$ cat src/rtl/controlador_turno_if.sv
// Bundled button/board/status signals for controlador_turno.
// master drives buttons and board feedback; slave is the turn controller.
interface controlador_turno_if #(
  parameter int unsigned N_CELULAS   = 9,
  parameter int unsigned N_JOGADORES = 2
);
  localparam int unsigned CW = (N_CELULAS > 1) ? $clog2(N_CELULAS) : 1;
  localparam int unsigned JW = (N_JOGADORES > 1) ? $clog2(N_JOGADORES) : 1;

  logic                 iniciar;
  logic [N_CELULAS-1:0] botoes;
  logic [N_CELULAS-1:0] ocupadas;
  logic                 fim_jogo;
  logic                 we_board;
  logic [CW-1:0]        celula;
  logic [JW-1:0]        jogador;
  logic                 jogada_invalida;
  logic                 timeout;
  logic                 esperando;
  logic                 pronto;
  logic [3:0]           db_estado;

  modport master (
    output iniciar, botoes, ocupadas, fim_jogo,
    input  we_board, celula, jogador, jogada_invalida, timeout, esperando, pronto, db_estado
  );

  modport slave (
    input  iniciar, botoes, ocupadas, fim_jogo,
    output we_board, celula, jogador, jogada_invalida, timeout, esperando, pronto, db_estado
  );
endinterface

$ cat src/rtl/controlador_turno.sv
// Turn controller: one-hot press detection, occupancy check, board write strobe, player rotation.
// Optional per-move timeout enabled by defining CONTROLE_TIMEOUT_EN.
module controlador_turno #(
  parameter int unsigned N_CELULAS   = 9,
  parameter int unsigned N_JOGADORES = 2,
  parameter int unsigned TIMEOUT     = 50000000
) (
  input logic              clock,
  input logic              reset,
  controlador_turno_if.slave bus
);

  localparam int unsigned CW = (N_CELULAS > 1) ? $clog2(N_CELULAS) : 1;
  localparam int unsigned JW = (N_JOGADORES > 1) ? $clog2(N_JOGADORES) : 1;

  localparam logic [3:0] StInicial  = 4'h0;
  localparam logic [3:0] StPrepara  = 4'h1;
  localparam logic [3:0] StEspera   = 4'h2;
  localparam logic [3:0] StRegistra = 4'h3;
  localparam logic [3:0] StValida   = 4'h4;
  localparam logic [3:0] StEscreve  = 4'h5;
  localparam logic [3:0] StVerifica = 4'h6;
  localparam logic [3:0] StTroca    = 4'h7;
  localparam logic [3:0] StFim      = 4'hF;

  logic [3:0]           state_q, state_d;
  logic [N_CELULAS-1:0] botoes_q;
  logic [N_CELULAS-1:0] sub_q, sub_d;
  logic [CW-1:0]        cel_q, cel_d;
  logic [JW-1:0]        jog_q, jog_d;
  logic [N_CELULAS-1:0] subida;
  logic                 um_bit;
  logic [CW-1:0]        idx;
  logic                 invalida;
  logic                 expirou;

`ifdef CONTROLE_TIMEOUT_EN
  localparam int unsigned TW = (TIMEOUT > 1) ? $clog2(TIMEOUT) : 1;
  logic [TW-1:0] cnt_q, cnt_d;
`endif

  assign subida = bus.botoes & ~botoes_q;
  assign um_bit = (subida != '0) && ((subida & (subida - 1'b1)) == '0);

  always_comb begin
    idx = '0;
    for (int unsigned i = 0; i < N_CELULAS; i++) begin
      if (sub_q[i]) idx = CW'(i);
    end
  end

  always_comb begin
    state_d  = state_q;
    sub_d    = sub_q;
    cel_d    = cel_q;
    jog_d    = jog_q;
    invalida = 1'b0;
    expirou  = 1'b0;
`ifdef CONTROLE_TIMEOUT_EN
    cnt_d    = cnt_q;
`endif
    unique case (state_q)
      StInicial: if (bus.iniciar) state_d = StPrepara;
      StPrepara: begin
        jog_d   = '0;
        cel_d   = '0;
`ifdef CONTROLE_TIMEOUT_EN
        cnt_d   = '0;
`endif
        state_d = StEspera;
      end
      StEspera: begin
`ifdef CONTROLE_TIMEOUT_EN
        // Expiry wins over a press landing on the same cycle.
        if (cnt_q == TW'(TIMEOUT - 1)) begin
          expirou = 1'b1;
          state_d = StTroca;
        end else begin
          cnt_d = cnt_q + 1'b1;
          if (um_bit) begin
            sub_d   = subida;
            state_d = StRegistra;
          end else if (subida != '0) begin
            invalida = 1'b1;
          end
        end
`else
        if (um_bit) begin
          sub_d   = subida;
          state_d = StRegistra;
        end else if (subida != '0) begin
          invalida = 1'b1;
        end
`endif
      end
      StRegistra: begin
        cel_d   = idx;
        state_d = StValida;
      end
      StValida: begin
        if (bus.ocupadas[cel_q]) begin
          invalida = 1'b1;
          state_d  = StEspera;
        end else begin
          state_d  = StEscreve;
        end
      end
      StEscreve:  state_d = StVerifica;
      StVerifica: state_d = bus.fim_jogo ? StFim : StTroca;
      StTroca: begin
        jog_d   = (jog_q == JW'(N_JOGADORES - 1)) ? '0 : jog_q + 1'b1;
`ifdef CONTROLE_TIMEOUT_EN
        cnt_d   = '0;
`endif
        state_d = StEspera;
      end
      StFim:   if (bus.iniciar) state_d = StPrepara;
      default: state_d = StInicial;
    endcase
  end

  always_ff @(posedge clock or negedge reset) begin
    if (!reset) begin
      state_q  <= StInicial;
      botoes_q <= '0;
      sub_q    <= '0;
      cel_q    <= '0;
      jog_q    <= '0;
    end else begin
      state_q  <= state_d;
      botoes_q <= bus.botoes;
      sub_q    <= sub_d;
      cel_q    <= cel_d;
      jog_q    <= jog_d;
    end
  end

`ifdef CONTROLE_TIMEOUT_EN
  always_ff @(posedge clock or negedge reset) begin
    if (!reset) cnt_q <= '0;
    else        cnt_q <= cnt_d;
  end
  assign bus.timeout = expirou;
`else
  assign bus.timeout = 1'b0;
`endif

  assign bus.we_board        = (state_q == StEscreve);
  assign bus.celula          = cel_q;
  assign bus.jogador         = jog_q;
  assign bus.jogada_invalida = invalida;
  assign bus.esperando       = (state_q == StEspera);
  assign bus.pronto          = (state_q == StFim);
  assign bus.db_estado       = state_q;

endmodule

$ cat src/flat_wrapper.sv
// flat-port wrapper written by rule: the top's interface ports become plain ports
module controlador_turno_flat 
#(
  parameter int unsigned N_CELULAS   = 9,
  parameter int unsigned N_JOGADORES = 2,
  parameter int unsigned TIMEOUT     = 50000000
)
  (clock, reset, bus_iniciar, bus_botoes, bus_ocupadas, bus_fim_jogo, bus_we_board, bus_celula, bus_jogador, bus_jogada_invalida, bus_timeout, bus_esperando, bus_pronto, bus_db_estado);
  controlador_turno_if #(.N_CELULAS(N_CELULAS), .N_JOGADORES(N_JOGADORES)) bus_i ();
  input logic clock;
  input logic reset;
  input wire logic [$bits(bus_i.iniciar)-1:0] bus_iniciar;
  input wire logic [$bits(bus_i.botoes)-1:0] bus_botoes;
  input wire logic [$bits(bus_i.ocupadas)-1:0] bus_ocupadas;
  input wire logic [$bits(bus_i.fim_jogo)-1:0] bus_fim_jogo;
  output wire logic [$bits(bus_i.we_board)-1:0] bus_we_board;
  output wire logic [$bits(bus_i.celula)-1:0] bus_celula;
  output wire logic [$bits(bus_i.jogador)-1:0] bus_jogador;
  output wire logic [$bits(bus_i.jogada_invalida)-1:0] bus_jogada_invalida;
  output wire logic [$bits(bus_i.timeout)-1:0] bus_timeout;
  output wire logic [$bits(bus_i.esperando)-1:0] bus_esperando;
  output wire logic [$bits(bus_i.pronto)-1:0] bus_pronto;
  output wire logic [$bits(bus_i.db_estado)-1:0] bus_db_estado;
  assign bus_i.iniciar = bus_iniciar;
  assign bus_i.botoes = bus_botoes;
  assign bus_i.ocupadas = bus_ocupadas;
  assign bus_i.fim_jogo = bus_fim_jogo;
  assign bus_we_board = bus_i.we_board;
  assign bus_celula = bus_i.celula;
  assign bus_jogador = bus_i.jogador;
  assign bus_jogada_invalida = bus_i.jogada_invalida;
  assign bus_timeout = bus_i.timeout;
  assign bus_esperando = bus_i.esperando;
  assign bus_pronto = bus_i.pronto;
  assign bus_db_estado = bus_i.db_estado;
  controlador_turno #(.N_CELULAS(N_CELULAS), .N_JOGADORES(N_JOGADORES), .TIMEOUT(TIMEOUT)) u_core (.clock(clock), .reset(reset), .bus(bus_i));
endmodule
$ cat config.mk
export PLATFORM = ihp-sg13g2
export DESIGN_NAME = controlador_turno_flat
export DESIGN_NICKNAME = d
export VERILOG_FILES = /design/src/rtl/controlador_turno_if.sv /design/src/rtl/controlador_turno.sv /design/src/flat_wrapper.sv
export SDC_FILE = /design/constraint.sdc
export NUM_CORES = 1
export LEC_CHECK = 0
export ABC_AREA = 1
export BUFFER_PORTS_ARGS = -buffer_cell sg13g2_buf_2
export CORE_UTILIZATION = 34
export CTS_CLUSTER_DIAMETER = 100
export DETAILED_ROUTE_END_ITERATION = 8
export PLACE_DENSITY = 0.63
export SYNTH_ARGS = -nofsm -noshare
export SYNTH_HDL_FRONTEND = slang
export SYNTH_SLANG_ARGS = --single-unit
$ cat constraint.sdc
create_clock -name clock -period 1.21 [get_ports clock]
set_clock_uncertainty 0.05 [all_clocks]
set_input_delay 0.0605 -clock clock [delete_from_list [all_inputs] [get_ports clock]]
set_output_delay 0.0605 -clock clock [all_outputs]
set_load 0.02 [all_outputs]
==> run metrics, run 1 <==
status finished, violations left; violated checks negative setup slack; critical path peak fanout 5; DRT antenna net count 0; initial antenna violation count 0; Reg clk slew, reported paths 50 ps; RSZ-0062 raised after global routing true; measured slew at the worst slew-check pin 198 ps; sequential area share after synthesis 50.7%; Worst setup EP type register; critical path startpoint u_core.botoes_q[1]; boundary pin count 36; Core Area 0.00711 sq mm; LEAKAGE 252 nW; Worst EP required 1230 ps; initial DRC count 60; FF+latch count, synth 26; H-Tree Depth 2; CTS tree built; mean routed wirelength per cell 18.1 um; fin crit period between 1000 and 1500 ps; CP Launch Type register; first-pass GRT wire length 7500 um; Slew Limit Fails 0; Setup Crit Path Kind reg2reg; Avg Inst Size Synth 14.0 sq um; total die area 0.0146 sq mm; final hold vios 0; Nets 273; share of cells above drive strength 1 23.1%; total CTS buffers 5; All-Layer GR Usage ~4.6%; most frequent cells in the layout 36 x nand2_1, 36 x buf_2, 28 x inv_1; fin crit share 114%; Max Clk Rate 725 MHz; clk buf depth 2; Initial Util 35.3%; Maximum Capacitance Violations 0; number of core rows 22; pre-CTS setup slack -46.5 ps; gr ovfl total 0; Non-Filler Instances 251; Finish-stage setup viols 11; Placed Area 0.00291 sq mm; routed vias 1259; routed wl Metal3 1930 um; Crit-path slowest cell dfrbpq_1; # clock sinks 26; Die Wd around 120 um; Slowest Stage Delay on Critical Path about 190 ps; YS warnings 1; layout overhead on the synthesized area 29.8%; Mapped Nets 201; hold slack 50.2 ps; Routed Metal2 length between 2000 and 3000 um; number of global-route vias before repair 1299; DP Wirelength 3480 um; power per cell area 912 mW/mm^2; Die Ht ~120 um; synthesized area 0.00251 sq mm; Crit Reg-Reg Startpoint u_core.botoes_q[1]; max-fanout violation count 0; Final WS setup -169 ps; CP cell instances inv_2 > nand2_2 > nand3_1 > nor2_2 > nand2_2 > nor2_2 > nor2_1 > nor2_2 > nand2_2 > buf_1 > nor2b_2 > nand2_2 > buf_8 > o21ai_1; n_diodes 0; Mapped Cells ~180; GP Congestion 0.457; pin count of the biggest net entering global routing 9; WL final 4540 um; drt first pass iters 4; relative slew slack 92.1%; post-route cell area around 0.0033 sq mm; post-synth cell types 21; WL Metal4 48 um; Hold Crit Class in2async; clock root buffer buf_4; peak supply drop 5.77 mV; Port Buf Inserts 34; TAP cells 0; average via count per standard cell 5.02; placed cells 225; drc violations 0; critical path arrival 1400 ps; Setup TNS -1730 ps; Clock Latency Late Sink 190 ps; crit-path most repeated cell nand2_2
-- sequential cells by signal, indices dropped and copies added, names as in the netlist --
signal	count
u_core.bus.jogador	1
u_core.bus.celula	4
u_core.sub_q	8
u_core.botoes_q	9
u_core.bus.db_estado	4
-- per-layer routing --
metal   vias up  track usage [%]  share of wire, %
Metal1      726                -                 -
Metal2      522             12.3                56
Metal3       11             6.71                43
Metal4        0                0               1.1
Metal5        -                0                 0
-- through the flow --
step                util [%]  total power [mW]
global placement        40.9              2.60
finish                  45.9              2.97
floorplan                  -              2.30
global route            45.9              3.17
detailed placement      40.9              2.61
CTS                     45.6              3.00
-- cell usage after synthesis, drive strengths merged --
cell type | number | area, sq um
a21oi | 3 | 27.2
nand4 | 1 | 10.9
o21ai | 15 | 136
nand2 | 43 | 330
a21o | 2 | 25.4
buf | 2 | 21.8
dfrbpq | 26 | 1270
nand2b | 10 | 96.2
nor2 | 20 | 160
nor3 | 6 | 54.4
nand3 | 16 | 145
nand3b | 2 | 25.4
inv | 27 | 149
tielo | 1 | 7.26
nor2b | 5 | 49.0
-- cell families (layout without fill, tap and decap cells) --
| group | count (synthesis) | count (layout) | share of synthesized area [%] |
|---|---|---|---|
| and+or+nand+nor | 103 | 103 | 34.7 |
| other | 1 | 1 | 0.289 |
| DFF | 26 | 26 | 50.7 |
| AOI/OAI and AO/OA | 20 | 20 | 7.51 |
| buffers and inverters | 29 | 101 | 6.79 |
-- timing repair --
action                     CTS  global route
gates resized for setup      3             4
hold buffers                10             0
hold endpoints to repair    10             0
setup endpoints to repair   11            11
pin swaps                    4             5
setup buffers                8             1
-- where the power goes --
| group | internal [mW] | switching [mW] |
|---|---|---|
| combinational | 0.422 | 0.547 |
| clock | 0.158 | 0.180 |
| sequential | 1.52 | 0.146 |
-- layout make-up --
class,count,area [sq um]
Fill cell,462,3850
Timing Repair Buffer,67,675
Inverter,27,149
Clock buffer,5,72.6
Clock inverter,2,10.9
Sequential cell,26,1270
Tie cell,1,7.26
Multi-Input combinational cell,123,1070
-- critical path: cells and delay by family, from the launching register on --
family	cells	cell delay, ps
compound gates	1	70
buf+inv	3	220
flops	1	190
simple gates	10	730
-- worst paths after layout --
kind	to	slack, ps	cells past startpoint
min reg2reg	u_core.bus.jogador	240	1
max	u_core.sub_q[7]	-170	14
min in group clock	u_core.bus.db_estado[3]	50	4
max in group asynchronous	u_core.bus.celula[1]	810	2
max reg2reg	u_core.sub_q[7]	-170	14
min	u_core.sub_q[7]	50	1
No activity file was read; power rests on OpenSTA's default activity.
==> inputs of run 2 (changes only) <==
- CORE_ASPECT_RATIO: unset -> 1.1
- SKIP_LAST_GASP: unset -> 1
==> run 2 against run 1 <==
The run still ends with negative setup slack unresolved. Clock power increased by 2%. Non-clock buffer count decreased by 5. Final cell count decreased by 2.0%. Die area about the same. Largest cell class unchanged. Highest routed layer unchanged.
==> run metrics, run 2 (synthesized netlist as in run 1, its figures left out) <==
number of global-route vias before repair 1295 (-0.31%); initial DRC count 68 (+13%); Nets 268 (-1.8%); Final WS setup -165 ps (+4.11 ps); layout overhead on the synthesized area 28.0%; TAP cells 0 (unchanged); Routed Metal2 length 2480 um (-3.2%); placed cells 225 (unchanged); boundary pin count 36 (unchanged); critical path peak fanout 8 (+3); final hold vios 0 (unchanged); Clk pwr share 11.6% (+0.2 points); WL final 4540 um (about the same); Int Pwr 2.09 mW (-0.24%); Core Area 0.00709 sq mm (-0.15%); violated checks negative setup slack; Reg clk slew, reported paths 50 ps (about the same); drc violations 0 (unchanged); GP Congestion 0.468 (+2.2%); sequential power share 55.8% (-0.2 points); clock root buffer buf_4; peak supply drop 8.23 mV (+43%); hold slack 42.0 ps (-8.13 ps); CP cell instances nand2b_2 > nand3_1 > nor2_2 > nand2_2 > nor2_2 > nor2_1 > nor2_2 > nand2_2 > buf_1 > nor2b_2 > nand2_2 > buf_8 > o21ai_1; first-pass GRT wire length 7340 um (-2.1%); total CTS buffers 5 (unchanged); Setup Crit Path Kind reg2reg; fin crit period 1370 ps (-4.11 ps); gr ovfl total 0 (unchanged); Finish-stage setup viols 11 (unchanged); combinational power share 32.6% (about the same); power per cell area 928 mW/mm^2 (+1.8%); Largest register FFs 9 (unchanged); CP Launch Type register; number of core rows 23 (+4.5%); CTS tree built; average via count per standard cell 5.08 (+1.3%); Crit path max-delay family simple AND/OR/NAND/NOR gates; status finished, violations left; Port Buf Inserts 34 (unchanged); DRT antenna net count 0 (unchanged); register bank with the most flops u_core.botoes_q; Initial Util 35.4% (+0.054 points); Worst setup EP type register; most frequent cells in the layout 36 x nand2_1, 34 x buf_2, 28 x inv_1; Slew Limit Fails 0 (unchanged); pin count of the biggest net entering global routing 9 (unchanged); H-Tree Depth 2 (unchanged); Max Clk Rate 727 MHz (+0.30%); clk buf depth 2 (unchanged); All-Layer GR Usage 4.48% (-0.11 points); switching power 889 uW (+2.0%); Die Ht 125 um (+3.5%); fin crit share 114% (-0.34 points); n_diodes 0 (unchanged); RSZ-0062 raised after global routing true; DP Wirelength 3520 um (+1.3%); sw frac 29.8% (+0.46 points); Slowest Stage Delay on Critical Path 180 ps (about the same); mean routed wirelength per cell 18.5 um (+2.0%); measured slew at the worst slew-check pin 228 ps (+30.1 ps); # clock sinks 26 (unchanged); total die area 0.0146 sq mm (about the same); share of cells above drive strength 1 22.4% (-0.75 points); Non-Filler Instances 246 (-2.0%); Maximum Capacitance Violations 0 (unchanged); Worst EP required 1230 ps (about the same); routed vias 1250 (-0.71%); initial antenna violation count 0 (unchanged); WP buf/inv 2 (-1); largest registers u_core.botoes_q x9, u_core.sub_q x8; routed wl Metal3 1970 um (+1.8%); Crit-path slowest cell dfrbpq_1; max-fanout violation count 0 (unchanged); relative slew slack 90.9% (-1.2 points); LEAKAGE 257 nW (+1.8%); WL Metal4 94 um (+96%); Hold Crit Class in2reg; Die Wd 117 um (-3.3%); critical path arrival 1390 ps (about the same); Clock Latency Late Sink 200 ps (about the same); commonest non-fill, non-tap cell in the layout nand2_1; drt first pass iters 6 (+2); Power Total 2.98 mW (+0.41%); final core occ 45.3% (-0.54 points)
-- run 2: final cells by class --
cell class                 count  area, sq um
timing repair buffer          62          635
clock buffer                   5         72.6
tie                            1         7.26
sequential                    26         1270
fill                         456         3880
multi-input combinational    123         1070
clock inverter                 2         10.9
inverter                      27          149
-- run 2: worst min-delay path: cells and delay by family --
kind / cells / cell delay (ps)
buffers and inverters: 2 / 80
and+or+nand+nor: 2 / 110
-- run 2: worst paths after layout --
path	start	to	slack (ps)	cells past startpoint
max in group asynchronous	reset	u_core.bus.db_estado[1]	760	2
setup / recovery	u_core.botoes_q[2]	u_core.sub_q[2]	-160	13
min in group asynchronous	reset	u_core.botoes_q[2]	50	1
setup reg to reg	u_core.botoes_q[2]	u_core.sub_q[2]	-160	13
hold reg to reg	u_core.bus.jogador	u_core.bus.jogador	240	1
hold / removal	bus_iniciar	u_core.bus.db_estado[3]	40	4
-- run 2: power groups by stage --
stage | clock network (mW) | logic, mW | registers, mW
after CTS | 0.361 | 0.974 | 1.67
after global placement | 0 | 0.921 | 1.68
after detailed placement | 0 | 0.934 | 1.68
final | 0.346 | 0.971 | 1.67
after floorplan | 0 | 0.587 | 1.71
after global routing | 0.393 | 1.10 | 1.70
-- run 2: what timing repair did --
action | in CTS | in global routing
endpoints found under the setup margin | 11 | 11
resized for setup | 1 | 3
pin swaps | 0 | 3
setup buffers | 4 | 0
hold buffers | 10 | 0
hold endpoints to repair | 10 | 0
-- run 2: per-layer routing --
| layer | up-vias | part of all wire, % | GRT usage, % |
|---|---|---|---|
| Metal1 | 719 | - | - |
| Metal2 | 516 | 55 | 11.7 |
| Metal3 | 15 | 43 | 6.79 |
| Metal4 | 0 | 2.1 | 0.131 |
| Metal5 | - | 0 | 0 |
-- run 2: through the flow --
| stage | area (sq um) | setup slack [ps] | setup TNS [ps] |
|---|---|---|---|
| 2_1_floorplan | 2510 | 6.76 | 0 |
| 3_3_place_gp | 2910 | -18.6 | -72.9 |
| 3_5_place_dp | 2910 | -50.9 | -329 |
| 4_1_cts | 3200 | -148 | -1300 |
| 5_1_grt | 3220 | -301 | -3090 |
| 6_report | 3220 | -165 | -1570 |
==> inputs of run 3 (changes only) <==
- PLACE_DENSITY: 0.63 -> 0.61
- SETUP_SLACK_MARGIN: unset -> 0.2
- clock period: 1.21 -> 1.67 ns (I/O delays scaled with it)
==> run 3 against run 2 <==
Total power shrank 28%. First-iteration DRC count shrank 40%. Highest routed layer unchanged. Via count shrank 3.6%. Combinational power shrank 30%. Sequential share of layout area grew 1.4 points. The run now ends clean. Sequential power shrank 28%. Register-to-register slack gained 490 ps.
==> run metrics, run 3 (synthesized netlist as in run 1, its figures left out) <==
gr ovfl total 0 (unchanged); final hold vios 0 (unchanged); Hold Crit Class in2reg; sequential power share 56.4% (+0.6 points); layout overhead on the synthesized area 23.6%; H-Tree Depth 2 (unchanged); GP Congestion 0.479 (+2.4%); boundary pin count 36 (unchanged); reg2reg setup slack 330 ps (+490 ps); number of global-route vias before repair 1299 (+0.31%); Nets 257 (-4.1%); DRT antenna net count 0 (unchanged); average via count per standard cell 5.13 (+0.91%); fin crit share 81.1%; clk buf depth 2 (unchanged); largest registers u_core.botoes_q x9, u_core.sub_q x8; Int Pwr 1.50 mW (-28%); Initial Util 35.4% (unchanged); Largest register FFs 9 (unchanged); DP Wirelength 3460 um (-1.8%); total die area 0.0146 sq mm (unchanged); Reg clk slew, reported paths 50 ps (about the same); Maximum Capacitance Violations 0 (unchanged); Clock Latency Late Sink 200 ps (about the same); Finish-stage setup viols 0 (-11); critical path peak fanout 8 (unchanged); pin count of the biggest net entering global routing 9 (unchanged); drc violations 0 (unchanged); commonest non-fill, non-tap cell in the layout nand2_1; Port Buf Inserts 34 (unchanged); most frequent cells in the layout 38 x nand2_1, 34 x buf_2, 28 x inv_1; initial DRC count 41 (-40%); WL final 4410 um (-3.0%); Worst setup EP type register; # fillers 460 (+0.88%); CP Launch Type input port; routed vias 1205 (-3.6%); Setup Crit Path Kind in2reg; Clk pwr share 11.8% (+0.2 points); status completed; Reg2Reg Capture Point u_core.sub_q[7]; power per cell area 687 mW/mm^2 (-26%); RSZ-0062 raised after global routing false; peak supply drop 4.43 mV (-46%); Setup TNS 0 ps (+1570 ps); # clock sinks 26 (unchanged); critical path arrival 1370 ps (-20 ps); fin crit period 1360 ps; total CTS buffers 5 (unchanged); Slew Limit Fails 0 (unchanged); max-fanout violation count 0 (unchanged); relative slew slack 91.5% (+0.62 points); first-pass GRT wire length 7380 um (+0.49%); mean routed wirelength per cell 18.7 um (+1.6%); All-Layer GR Usage 4.48% (-0.0070 points); measured slew at the worst slew-check pin 213 ps (-15.5 ps); combinational power share 31.8% (-0.8 points); switching power 631 uW (-29%); initial antenna violation count 0 (unchanged); n_diodes 0 (unchanged); Max Clk Rate 738 MHz; critical path startpoint bus_botoes[3]; crit path capture u_core.sub_q[7]; number of core rows 23 (unchanged); TAP cells 0 (unchanged); CTS tree built; register bank with the most flops u_core.botoes_q; Die Ht 125 um (unchanged); share of cells above drive strength 1 22.1% (-0.23 points); Die Wd 117 um (unchanged); hold slack 39.2 ps (-2.90 ps); Crit Reg-Reg Startpoint u_core.botoes_q[0]; drt first pass iters 4 (-2); Worst R2R Path Depth 13 (unchanged); clock root buffer buf_4; Worst EP required 1690 ps (+460 ps); Core Area 0.00709 sq mm (unchanged); sw frac 29.6% (-0.23 points); LEAKAGE 262 nW (+1.9%)
-- run 3: cell count changes in the layout (fill, tap and decap cells not counted) --
cell	delta
buf_1	-10
nand2_2	-2
buf_8	-2
nand2_1	+2
buf_4	+1
-- run 3: layout make-up --
type / count / area, sq um / share of cell area, %
sequential: 26 / 1270 / 41.1
multi-input combinational: 123 / 1060 / 34.2
timing repair buffer: 51 / 530 / 17.1
inverter: 27 / 149 / 4.80
clock buffer: 5 / 72.6 / 2.34
clock inverter: 2 / 10.9 / 0.351
tie: 1 / 7.26 / 0.234
-- run 3: metrics by stage --
stage	cells	area (sq um)	worst slack (ps)	total power, mW	utilization, %
3_5_place_dp	215	2830	278	1.88	39.8
3_3_place_gp	215	2830	316	1.88	39.8
2_1_floorplan	179	2510	467	1.66	-
4_1_cts	232	3070	240	2.15	43.3
6_report	235	3100	315	2.13	43.7
5_1_grt	235	3100	203	2.28	43.7
-- run 3: worst min-delay path by stage --
| stage | start | to | slack, ps | cells past startpoint |
|---|---|---|---|---|
| 5_1_grt | bus_botoes[1] | u_core.sub_q[1] | 40 | 3 |
| 6_report | bus_botoes[2] | u_core.sub_q[2] | 40 | 3 |
| 3_5_place_dp | bus_botoes[6] | u_core.botoes_q[6] | 130 | 1 |
| 2_1_floorplan | bus_botoes[0] | u_core.botoes_q[0] | 70 | 0 |
| 3_3_place_gp | bus_botoes[6] | u_core.botoes_q[6] | 130 | 1 |
| 4_1_cts | bus_botoes[2] | u_core.sub_q[2] | 30 | 3 |
-- run 3: power by group through the flow --
stage / Clock, mW / Sequential [mW] / Combinational [mW]
2_1_floorplan: 0 / 1.24 / 0.425
3_3_place_gp: 0 / 1.22 / 0.665
3_5_place_dp: 0 / 1.22 / 0.663
4_1_cts: 0.262 / 1.20 / 0.681
5_1_grt: 0.285 / 1.22 / 0.775
6_report: 0.251 / 1.20 / 0.678
-- run 3: layer usage --
layer	global-route usage, %	routed length (um)	vias up	share of wire (%)
Metal5	0	0	-	0
Metal4	0	20	0	0.45
Metal3	6.76	1810	6	41
Metal1	-	-	696	-
Metal2	11.8	2580	503	59
-- run 3: repair_timing --
action / 4_1_cts / 5_1_grt
setup buffers: 0 / 3
hold endpoints to repair: 10 / 0
gates resized for setup: 0 / 2
setup endpoints to repair: 0 / 7
hold buffers: 10 / 0
-- run 3: critical path, stage by stage --
cell and delay (ps):
dlygate4sd3_1 360, buf_2 80, nor2b_1 90, nor2_2 80
nand2_2 60, nor2_2 70, nor2_1 50, nor2_2 80
nand2_2 60, nor2b_2 70, nand2_2 100, buf_4 120
o21ai_1 80
